==> src/rtl/video_path_sel_pkg.sv <==
// Shared definitions for the video path select slice.
//   vsel_state_t : output FSM states (RUN passes the source, WAIT blanks it)
//   VID_DATA_W   : default pixel width (RGB565)
//   VID_CNT_W    : width of the window position counters
//   rise()       : rising-edge detect from current and previous sample
package video_path_sel_pkg;

    localparam int VID_DATA_W = 16;
    localparam int VID_CNT_W  = 12;

    typedef enum logic {
        ST_RUN  = 1'b0,
        ST_WAIT = 1'b1
    } vsel_state_t;

    function automatic logic rise(input logic cur, input logic prev);
        return cur & ~prev;
    endfunction

endpackage

==> src/rtl/video_path_sel_vid_window.sv <==
// Crops a raw pixel stream to an H_ACT x V_ACT window at (H_START, V_START).
// Ports:
//   pixel_clk, rst_n          clock, asynchronous active-low reset
//   pdata_i, de_i, vs_i       raw pixel, data enable, vsync (rising = frame start)
//   win_data_o, win_de_o      cropped pixel (0 outside window) and enable, 1-cycle latency
//   win_vs_o                  vsync delayed to match
module vid_window
    import video_path_sel_pkg::*;
#(
    parameter int DATA_W  = VID_DATA_W,
    parameter int H_START = 80,
    parameter int H_ACT   = 320,
    parameter int V_START = 0,
    parameter int V_ACT   = 480
) (
    input  logic              pixel_clk,
    input  logic              rst_n,
    input  logic [DATA_W-1:0] pdata_i,
    input  logic              de_i,
    input  logic              vs_i,
    output logic [DATA_W-1:0] win_data_o,
    output logic              win_de_o,
    output logic              win_vs_o
);

    logic [VID_CNT_W-1:0] x_cnt;
    logic [VID_CNT_W-1:0] y_cnt;
    logic                 de_d;
    logic                 vs_d;
    logic                 in_win;

    // x_cnt holds the index of the current pixel within the line
    always_comb begin
        in_win = de_i
              && (int'(x_cnt) >= H_START) && (int'(x_cnt) < H_START + H_ACT)
              && (int'(y_cnt) >= V_START) && (int'(y_cnt) < V_START + V_ACT);
    end

    always_ff @(posedge pixel_clk or negedge rst_n) begin
        if (!rst_n) begin
            x_cnt      <= '0;
            y_cnt      <= '0;
            de_d       <= 1'b0;
            vs_d       <= 1'b0;
            win_data_o <= '0;
            win_de_o   <= 1'b0;
            win_vs_o   <= 1'b0;
        end else begin
            de_d <= de_i;
            vs_d <= vs_i;

            if (!de_i)
                x_cnt <= '0;
            else if (x_cnt != '1)
                x_cnt <= x_cnt + 1'b1;

            if (rise(vs_i, vs_d))
                y_cnt <= '0;
            else if (rise(de_d, de_i) && y_cnt != '1)
                y_cnt <= y_cnt + 1'b1;

            win_de_o   <= in_win;
            win_data_o <= in_win ? pdata_i : '0;
            win_vs_o   <= vs_i;
        end
    end

endmodule

==> src/rtl/video_path_sel.sv <==
// Camera chain front/back end.
//   Front end: vid_window crops the raw stream for the processing chains.
//   Back end : selects one of NUM_SRC returned streams, switching only on a frame
//              edge of the active source, blanking BLANK_FR frames after a switch.
//              Reports an output frame count and a sticky line-length error.
// Ports:
//   pixel_clk, rst_n                        clock, asynchronous active-low reset
//   pdata_i, de_i, vs_i                     raw camera stream
//   mode_i                                  asynchronous source select
//   win_data_o, win_de_o, win_vs_o          cropped stream to chains
//   src_data_i, src_de_i, src_vs_i          returned chain streams (source k at slot k)
//   pdata_o, de_o, vs_o                     selected stream, 1-cycle latency
//   mode_o                                  active source index
//   frame_cnt_o, line_err_o                 frame counter, sticky line-length error
module video_path_sel
    import video_path_sel_pkg::*;
#(
    parameter int DATA_W   = VID_DATA_W,
    parameter int NUM_SRC  = 4,
    parameter int SEL_W    = 2,
    parameter int H_START  = 80,
    parameter int H_ACT    = 320,
    parameter int V_START  = 0,
    parameter int V_ACT    = 480,
    parameter int BLANK_FR = 1
) (
    input  logic                      pixel_clk,
    input  logic                      rst_n,
    input  logic [DATA_W-1:0]         pdata_i,
    input  logic                      de_i,
    input  logic                      vs_i,
    input  logic [SEL_W-1:0]          mode_i,
    output logic [DATA_W-1:0]         win_data_o,
    output logic                      win_de_o,
    output logic                      win_vs_o,
    input  logic [NUM_SRC*DATA_W-1:0] src_data_i,
    input  logic [NUM_SRC-1:0]        src_de_i,
    input  logic [NUM_SRC-1:0]        src_vs_i,
    output logic [DATA_W-1:0]         pdata_o,
    output logic                      de_o,
    output logic                      vs_o,
    output logic [SEL_W-1:0]          mode_o,
    output logic [15:0]               frame_cnt_o,
    output logic                      line_err_o
);

    localparam int BW = $clog2(BLANK_FR + 1);

    vid_window #(
        .DATA_W  (DATA_W),
        .H_START (H_START),
        .H_ACT   (H_ACT),
        .V_START (V_START),
        .V_ACT   (V_ACT)
    ) u_window (
        .pixel_clk  (pixel_clk),
        .rst_n      (rst_n),
        .pdata_i    (pdata_i),
        .de_i       (de_i),
        .vs_i       (vs_i),
        .win_data_o (win_data_o),
        .win_de_o   (win_de_o),
        .win_vs_o   (win_vs_o)
    );

    vsel_state_t          state, state_nxt;
    logic [SEL_W-1:0]     mode_m1, mode_m2, pending, active, active_nxt;
    logic [BW-1:0]        blank_cnt, blank_nxt;
    logic [NUM_SRC-1:0]   src_vs_d;
    logic                 sel_vs, sel_vs_prev, sel_de, frame_edge, switch_now;
    logic [DATA_W-1:0]    sel_data;
    logic                 vs_o_d, de_o_d;
    logic [VID_CNT_W-1:0] line_cnt;

    // Per-source history keeps the edge detect valid right after active changes
    always_comb begin
        sel_vs      = 1'b0;
        sel_vs_prev = 1'b0;
        sel_de      = 1'b0;
        sel_data    = '0;
        for (int unsigned k = 0; k < NUM_SRC; k++) begin
            if (active == SEL_W'(k)) begin
                sel_vs      = src_vs_i[k];
                sel_vs_prev = src_vs_d[k];
                sel_de      = src_de_i[k];
                sel_data    = src_data_i[k*DATA_W +: DATA_W];
            end
        end
        frame_edge = rise(sel_vs, sel_vs_prev);
    end

    always_comb begin
        state_nxt  = state;
        active_nxt = active;
        blank_nxt  = blank_cnt;
        switch_now = 1'b0;
        if (frame_edge) begin
            if (pending != active) begin
                active_nxt = pending;
                state_nxt  = ST_WAIT;
                blank_nxt  = '0;
                switch_now = 1'b1;
            end else if (state == ST_WAIT) begin
                blank_nxt = blank_cnt + 1'b1;
                // Enter RUN on the edge itself so the frame starting here is whole
                if (int'(blank_nxt) >= BLANK_FR)
                    state_nxt = ST_RUN;
            end
        end
    end

    always_ff @(posedge pixel_clk or negedge rst_n) begin
        if (!rst_n) begin
            state     <= ST_WAIT;
            active    <= '0;
            pending   <= '0;
            mode_m1   <= '0;
            mode_m2   <= '0;
            blank_cnt <= '0;
            src_vs_d  <= '0;
        end else begin
            mode_m1   <= mode_i;
            mode_m2   <= mode_m1;
            if (int'(mode_m2) < NUM_SRC)
                pending <= mode_m2;
            state     <= state_nxt;
            active    <= active_nxt;
            blank_cnt <= blank_nxt;
            src_vs_d  <= src_vs_i;
        end
    end

    always_ff @(posedge pixel_clk or negedge rst_n) begin
        if (!rst_n) begin
            pdata_o     <= '0;
            de_o        <= 1'b0;
            vs_o        <= 1'b0;
            vs_o_d      <= 1'b0;
            de_o_d      <= 1'b0;
            frame_cnt_o <= '0;
            line_err_o  <= 1'b0;
            line_cnt    <= '0;
        end else begin
            de_o    <= (state_nxt == ST_RUN) && sel_de;
            pdata_o <= ((state_nxt == ST_RUN) && sel_de) ? sel_data : '0;
            vs_o    <= sel_vs;
            vs_o_d  <= vs_o;
            de_o_d  <= de_o;

            if (state == ST_RUN && rise(vs_o, vs_o_d))
                frame_cnt_o <= frame_cnt_o + 1'b1;

            if (rise(de_o_d, de_o)) begin
                if (state == ST_RUN && int'(line_cnt) != H_ACT)
                    line_err_o <= 1'b1;
                line_cnt <= '0;
            end else if (state == ST_RUN && de_o && line_cnt != '1) begin
                line_cnt <= line_cnt + 1'b1;
            end

            if (switch_now) begin
                line_err_o <= 1'b0;
                line_cnt   <= '0;
            end
        end
    end

    assign mode_o = active;

endmodule
==> config.mk <==
export PLATFORM = ihp-sg13g2
export DESIGN_NAME = video_path_sel
export DESIGN_NICKNAME = d
export VERILOG_FILES = /design/src/rtl/video_path_sel_pkg.sv /design/src/rtl/video_path_sel_vid_window.sv /design/src/rtl/video_path_sel.sv
export SDC_FILE = /design/constraint.sdc
export NUM_CORES = 1
export LEC_CHECK = 0
export BUFFER_PORTS_ARGS = -buffer_cell sg13g2_buf_2
export CELL_PAD_IN_SITES_DETAIL_PLACEMENT = 2
export CELL_PAD_IN_SITES_GLOBAL_PLACEMENT = 2
export CORE_MARGIN = 25
export CORE_UTILIZATION = 36
export DETAILED_ROUTE_END_ITERATION = 10
export PLACE_DENSITY = 0.93
export SLEW_MARGIN = 10
export SYNTH_ARGS = -nofsm -noshare
export SYNTH_HDL_FRONTEND = slang
export SYNTH_SLANG_ARGS = --single-unit
export TNS_END_PERCENT = 30
==> constraint.sdc <==
create_clock -name pixel_clk -period 1.3 [get_ports pixel_clk]
set_input_delay 0 -clock pixel_clk [delete_from_list [all_inputs] [get_ports pixel_clk]]
set_output_delay 0 -clock pixel_clk [all_outputs]
set_load 0.01 [all_outputs]
==> results of run 1 <==
==> what timing repair did <==
item,CTS,global route
hold endpoints to repair,31,0
setup buffers,0,9
cloned,0,0
pin swaps,0,2
gates resized for setup,6,18
setup endpoints to repair,13,38
hold buffers,24,0
==> worst reg2reg max path: stages (launching register included) <==
cell	delay, ns
dfrbpq_1	0.22
nand4_1	0.24
nor4_1	0.27
mux2_1	0.16
nor2b_1	0.20
==> flip-flops by register name, indices dropped and copies added, names as in the netlist, 2 cells and up <==
| register | flops |
|---|---|
| frame_cnt_o | 16 |
| pdata_o | 16 |
| u_window.win_data_o | 16 |
| line_cnt | 12 |
| u_window.x_cnt | 12 |
| u_window.y_cnt | 12 |
| src_vs_d | 4 |
| mode_m1 | 2 |
| mode_m2 | 2 |
| mode_o | 2 |
| pending | 2 |
==> synth_stat cells <==
master	instances
dfrbpq_1	106
mux2_1	41
and2_1	40
nor3_1	40
nand3_1	35
a21oi_1	27
nor2_1	27
nand3b_1	22
nand2_1	19
o21ai_1	17
inv_1	16
buf_2	15
xnor2_1	13
nand4_1	11
nor2b_1	10
nor4_1	9
buf_8	8
and4_1	7
buf_1	7
buf_4	7
or3_1	7
xor2_1	5
a21o_1	3
nand2b_1	3
and3_1	2
mux4_1	2
nor4_2	2
a221oi_1	1
a22oi_1	1
inv_2	1
nand2b_2	1
nor2b_2	1
nor3_2	1
or2_1	1
==> cell type report <==
class / instances / area [µm²] / area share
clock buffers: 17 / 749.3 / 0.06084
clock inverters: 6 / 32.66 / 0.002652
inverters: 17 / 94.35 / 0.007661
multi-input cells: 348 / 3910 / 0.3175
flip-flops and latches: 106 / 5193 / 0.4216
repair buffers: 244 / 2337 / 0.1897
==> routing by layer <==
| layer | global-route usage | vias up | part of all wire |
|---|---|---|---|
| Metal4 | 0 | 0 | 0.020 |
| Metal5 | 0 | - | 0 |
| Metal2 | 0.2260 | 2271 | 0.62 |
| Metal3 | 0.1012 | 94 | 0.36 |
| Metal1 | - | 2314 | - |
==> stage by stage <==
| step | hold slack (ns) | cells | worst slack (ns) | instance area (µm²) | power [W] |
|---|---|---|---|---|---|
| 2_1_floorplan | 0.03223 | 508 | 0.1703 | 9613 | 0.006825 |
| 4_1_cts | 0.04272 | 729 | 0.002011 | 12160 | 0.01048 |
| 6_report | 0.06377 | 738 | 0.04758 | 12320 | 0.01055 |
| 3_3_place_gp | 0.09316 | 682 | 0.04451 | 10960 | 0.007418 |
| 3_5_place_dp | 0.09251 | 682 | -0.08329 | 10960 | 0.007571 |
| 5_1_grt | 0.06734 | 738 | -0.07991 | 12320 | 0.01097 |
==> worst max-delay path by stage <==
stage,slack (ns),startpoint,end,depth (start not counted)
final,0.05,u_window.y_cnt[2],u_window.y_cnt[7],4
after global routing,-0.08,u_window.y_cnt[1],u_window.y_cnt[10],5
after CTS,0.002,state,line_cnt[10],4
after detailed placement,-0.08,mode_o[1],pdata_o[10],7
after global placement,0.04,state,frame_cnt_o[8],6
after floorplan,0.17,mode_o[1],line_cnt[7],6
==> cells by family (layout without fill, tap and decap cells) <==
kind of cell | count (synthesis) | after routing | synth area share
flops | 106 | 106 | 0.5402
buf+inv | 54 | 284 | 0.05946
xor+xnor | 18 | 18 | 0.02718
mux | 43 | 43 | 0.08532
simple gates | 238 | 238 | 0.2397
compound gates | 49 | 49 | 0.04813
==> power by group <==
group,total [W],internal [W],switching (W)
sequential,0.00523,0.00502,0.000208
combinational,0.00251,0.00126,0.00124
clock,0.00282,0.00186,0.000967
total,0.0106,0.00814,0.00242
==> layout by cell type (no fill, tap or decap), types with 11 or more instances in the layout <==
cell	count
buf_2	163
dfrbpq_1	106
buf_1	51
and2_1	40
mux2_1	40
nor3_1	37
nand3_1	35
a21oi_1	26
nor2_1	25
dlygate4sd3_1	24
inv_1	22
nand3b_1	22
nand2_1	19
o21ai_1	17
buf_16	16
xnor2_1	13
nand4_1	11
==> impl_metrics.yaml, run 1 <==
outcome:
  outcome: "finished with violations"
  violations: "fanout limit"
synth:
  synthCells: 508
  syn_nets: 602
  ys_warn_count: 1
  yosys_register_bits: 106
  ys_seq_area_frac: 0.5402
  synth_area_leaders: "dfrbpq_1 54%, mux2_1 7.7%, and2_1 3.8%"
  synth_top_area_frac: 0.5402
  syn_avg_cell_area_um2: 18.92
  synth_top_area_cell: "dfrbpq_1"
  synth_cell_types: 34
  synth_area_um2: 9613
clock_network:
  clock-sinks: 106
  cts.clk_slew.worst_paths_ns: 0.03
  clk_latency_ns: 0.30
  cts_max_path_buffers: 2
  cts_tree: "built"
  htreeDepth: 4
  cts-root-buf: "buf_8"
  cts_made_buffers: 17
worst_setup_path:
  critPathMaxStageDelay_ns: 0.27
  cp_max_fo: 5
  crit_buf_inv: 0
  regToRegEndpoint: "u_window.y_cnt[7]"
  crit_path_end_kind: "flop"
  required_ns: 1.43
  arrival_ns: 1.39
  regToRegSetupSlack_ns: 0.05
  reg2reg_from: "u_window.y_cnt[2]"
  worstPathCellList: "nand4_1 > nor4_1 > mux2_1 > nor2b_1"
  worstSetupPathType: "flop to flop"
  reg2reg_depth: 4
  crit_slowest_cell: "nor4_1"
  cp-start-kind: "flop"
  critPathTopFamily: "simple AND/OR/NAND/NOR gates"
sta:
  fin_skew_ns: 0.008164
  period_needed_ns: 1.252
  setup_violations: 0
  fmax_mhz: 798.5
  rsz0062_at_grt: "true"
  hold_viol: 0
  timing.setup.tns_ns: 0
  max_slew_margin: 0.8577
  worstMarginPinSlew_ns: 0.3569
  timing.final.crit_share: 0.9634
  final_max_slew_viol_count: 0
  drv_fanout: 1
worst_hold_path:
  min_path_cells: 5
  hold_end: "pdata_o[7]"
  worst_hold_startpoint: "src_data_i[23]"
  hp-class: "primary input to flop"
finish:
  nets: 828
  utilization: 0.4768
  syn2layout_area_growth_pct: 28.12
  fillers: 1625
  antenna_cells: 0
  drive_gt1_frac: 0.2737
detailed_routing:
  drt-wirelength-per-cell_um: 36.21
  wl_metal4_um: 522
  ant_nets: 0
  first_iter_violations: 285
  vias: 4679
  first_pass_iters: 5
  viasPerCell: 6.340
  metal2_length_um: 16590
  wirelength_um: 26720
  drc_errors: 0
  dr_wl_metal3_um: 9605
place:
  place.gp.congestion: 0.5616
  portBuffers: 148
  hpwl_um: 19820
floorplan:
  tapCellCount: 0
  dieArea_um2: 45540
  die_x_um: 213.4
  die_y_um: 213.4
  start_util: 0.3721
  core_area_um2: 25830
  num_rows: 42
  boundaryPins: 149
global_routing:
  grt_max_degree: 17
  grt_use_total: 0.07833
  grt_overflow: 0
  antenna_found_initial: 0
  grt_pass1_wl_um: 39800
  first_global_vias: 4947
power:
  ir_worst_vdd_mv: 9.665
  p_leak_nw: 911.7
  power_density_nw_per_um2: 857.0
flow_run:
  cap_violations: 0
Note: power is estimated with default switching activity, not from simulation.
==> run 2: changes to the inputs <==
CORE_MARGIN = not set   (was 25)
==> impl_metrics.yaml, run 2 (same netlist as run 1, synthesis figures left out) <==
clock_network:
  cts_made_buffers: 17
  cts.clk_slew.worst_paths_ns: 0.03
  clock-sinks: 106
  cts_tree: "built"
  cts_max_path_buffers: 2
  cts-root-buf: "buf_8"
  clk_latency_ns: 0.30
  htreeDepth: 4
floorplan:
  num_rows: 42
  dieArea_um2: 39360
  die_y_um: 198.4
  tapCellCount: 0
  start_util: 0.3721
  core_area_um2: 25830
  boundaryPins: 149
  die_x_um: 198.4
outcome:
  outcome: "finished with violations"
  violations: "fanout limit"
detailed_routing:
  metal2_length_um: 15980
  drc_errors: 0
  vias: 4688
  ant_nets: 0
  viasPerCell: 6.413
  first_iter_violations: 254
  drt-wirelength-per-cell_um: 36.04
  wirelength_um: 26340
  first_pass_iters: 4
  dr_wl_metal3_um: 9606
  wl_metal4_um: 757
sta:
  max_slew_margin: 0.8724
  final_max_slew_viol_count: 0
  fin_skew_ns: 0.006380
  timing.final.crit_share: 0.9417
  period_needed_ns: 1.224
  drv_fanout: 1
  fmax_mhz: 816.8
  worstMarginPinSlew_ns: 0.3199
  setup_violations: 0
  hold_viol: 0
place:
  placed_cell_area_um2: 10960
  place.gp.congestion: 0.6247
  portBuffers: 148
  hpwl_um: 18510
worst_setup_path:
  required_ns: 1.44
  arrival_ns: 1.37
  cp_max_fo: 6
  crit_path_end_kind: "flop"
  cp-start-kind: "flop"
  worstSetupPathType: "flop to flop"
finish:
  final_area_um2: 12260
  syn2layout_area_growth_pct: 27.50
  reg_top3: "frame_cnt_o x16, pdata_o x16, u_window.win_data_o x16"
  layout_commonest_cell: "buf_2"
  antenna_cells: 0
  final_cell_mix: "162 x buf_2, 102 x dfrbpq_1, 47 x buf_1, 41 x mux2_1, 40 x and2_1"
  drive_gt1_frac: 0.2736
  fillers: 1601
  nets: 821
power:
  p_leak_nw: 920.5
  power_w: 0.01056
  power_density_nw_per_um2: 861.7
  ir_worst_vdd_mv: 8.085
flow_run:
  cap_violations: 0
global_routing:
  antenna_found_initial: 0
  first_global_vias: 5059
  grt_pass1_wl_um: 40020
  grt_max_degree: 17
  grt_overflow: 0
  grt_use_total: 0.09034
worst_hold_path:
  hp-class: "primary input to flop"
-- run 2: per-layer routing --
layer	part of all wire	track usage
Metal4	0.029	0.001012
Metal3	0.36	0.1146
Metal2	0.61	0.2624
Metal5	0	0
-- run 2: path summary, 6_finish.rpt --
kind,from,end,slack [ns],cells after the start
hold reg to reg,mode_m1[1],mode_m2[1],0.19,0
min in group asynchronous,rst_n,u_window.y_cnt[4],0.32,2
max in group asynchronous,rst_n,pdata_o[3],0.44,4
hold / removal,src_data_i[22],pdata_o[6],0.06,5
setup reg to reg,u_window.y_cnt[1],u_window.y_cnt[1],0.08,5
setup / recovery,u_window.y_cnt[1],u_window.y_cnt[1],0.08,5
-- run 2: timing repair --
action	CTS	global route
resized for setup	6	21
endpoints found under the setup margin	20	45
hold buffers	25	0
pin swaps	0	2
setup buffers	0	1
hold endpoints to repair	32	0
-- run 2: area by class of cell --
class                   instances  area (µm²)  area share
clock buffers                  17       749.3     0.06114
clock inverters                 6       32.66    0.002665
inverters                      17       94.35    0.007698
multi-input cells             348        3899      0.3181
flip-flops and latches        106        5200      0.4243
repair buffers                237        2281      0.1861
-- run 2: critical path: stages, from the launching register on --
cell and delay [ns]:
dfrbpq_1 0.26, nand4_1 0.17, buf_1 0.15, nor4_2 0.21, o21ai_1 0.13, a21oi_1 0.15
-- run 2: power by group --
group / switching, W / internal (W)
Clock: 0.00100 / 0.00186
Combinational: 0.00122 / 0.00124
Sequential: 0.000220 / 0.00502
-- run 2: metrics by stage --
step / utilization / TNS [ns] / worst slack, ns / hold slack [ns] / instances
5_1_grt: 0.4744 / -0.01214 / -0.01156 / 0.04620 / 731
3_5_place_dp: 0.4242 / -0.2979 / -0.06093 / 0.09170 / 682
2_1_floorplan: - / 0 / 0.1703 / 0.03223 / 508
4_1_cts: 0.4711 / 0 / 0.003983 / 0.04601 / 730
3_3_place_gp: 0.4242 / 0 / 0.04991 / 0.09191 / 682
6_report: 0.4744 / 0 / 0.07578 / 0.05854 / 731
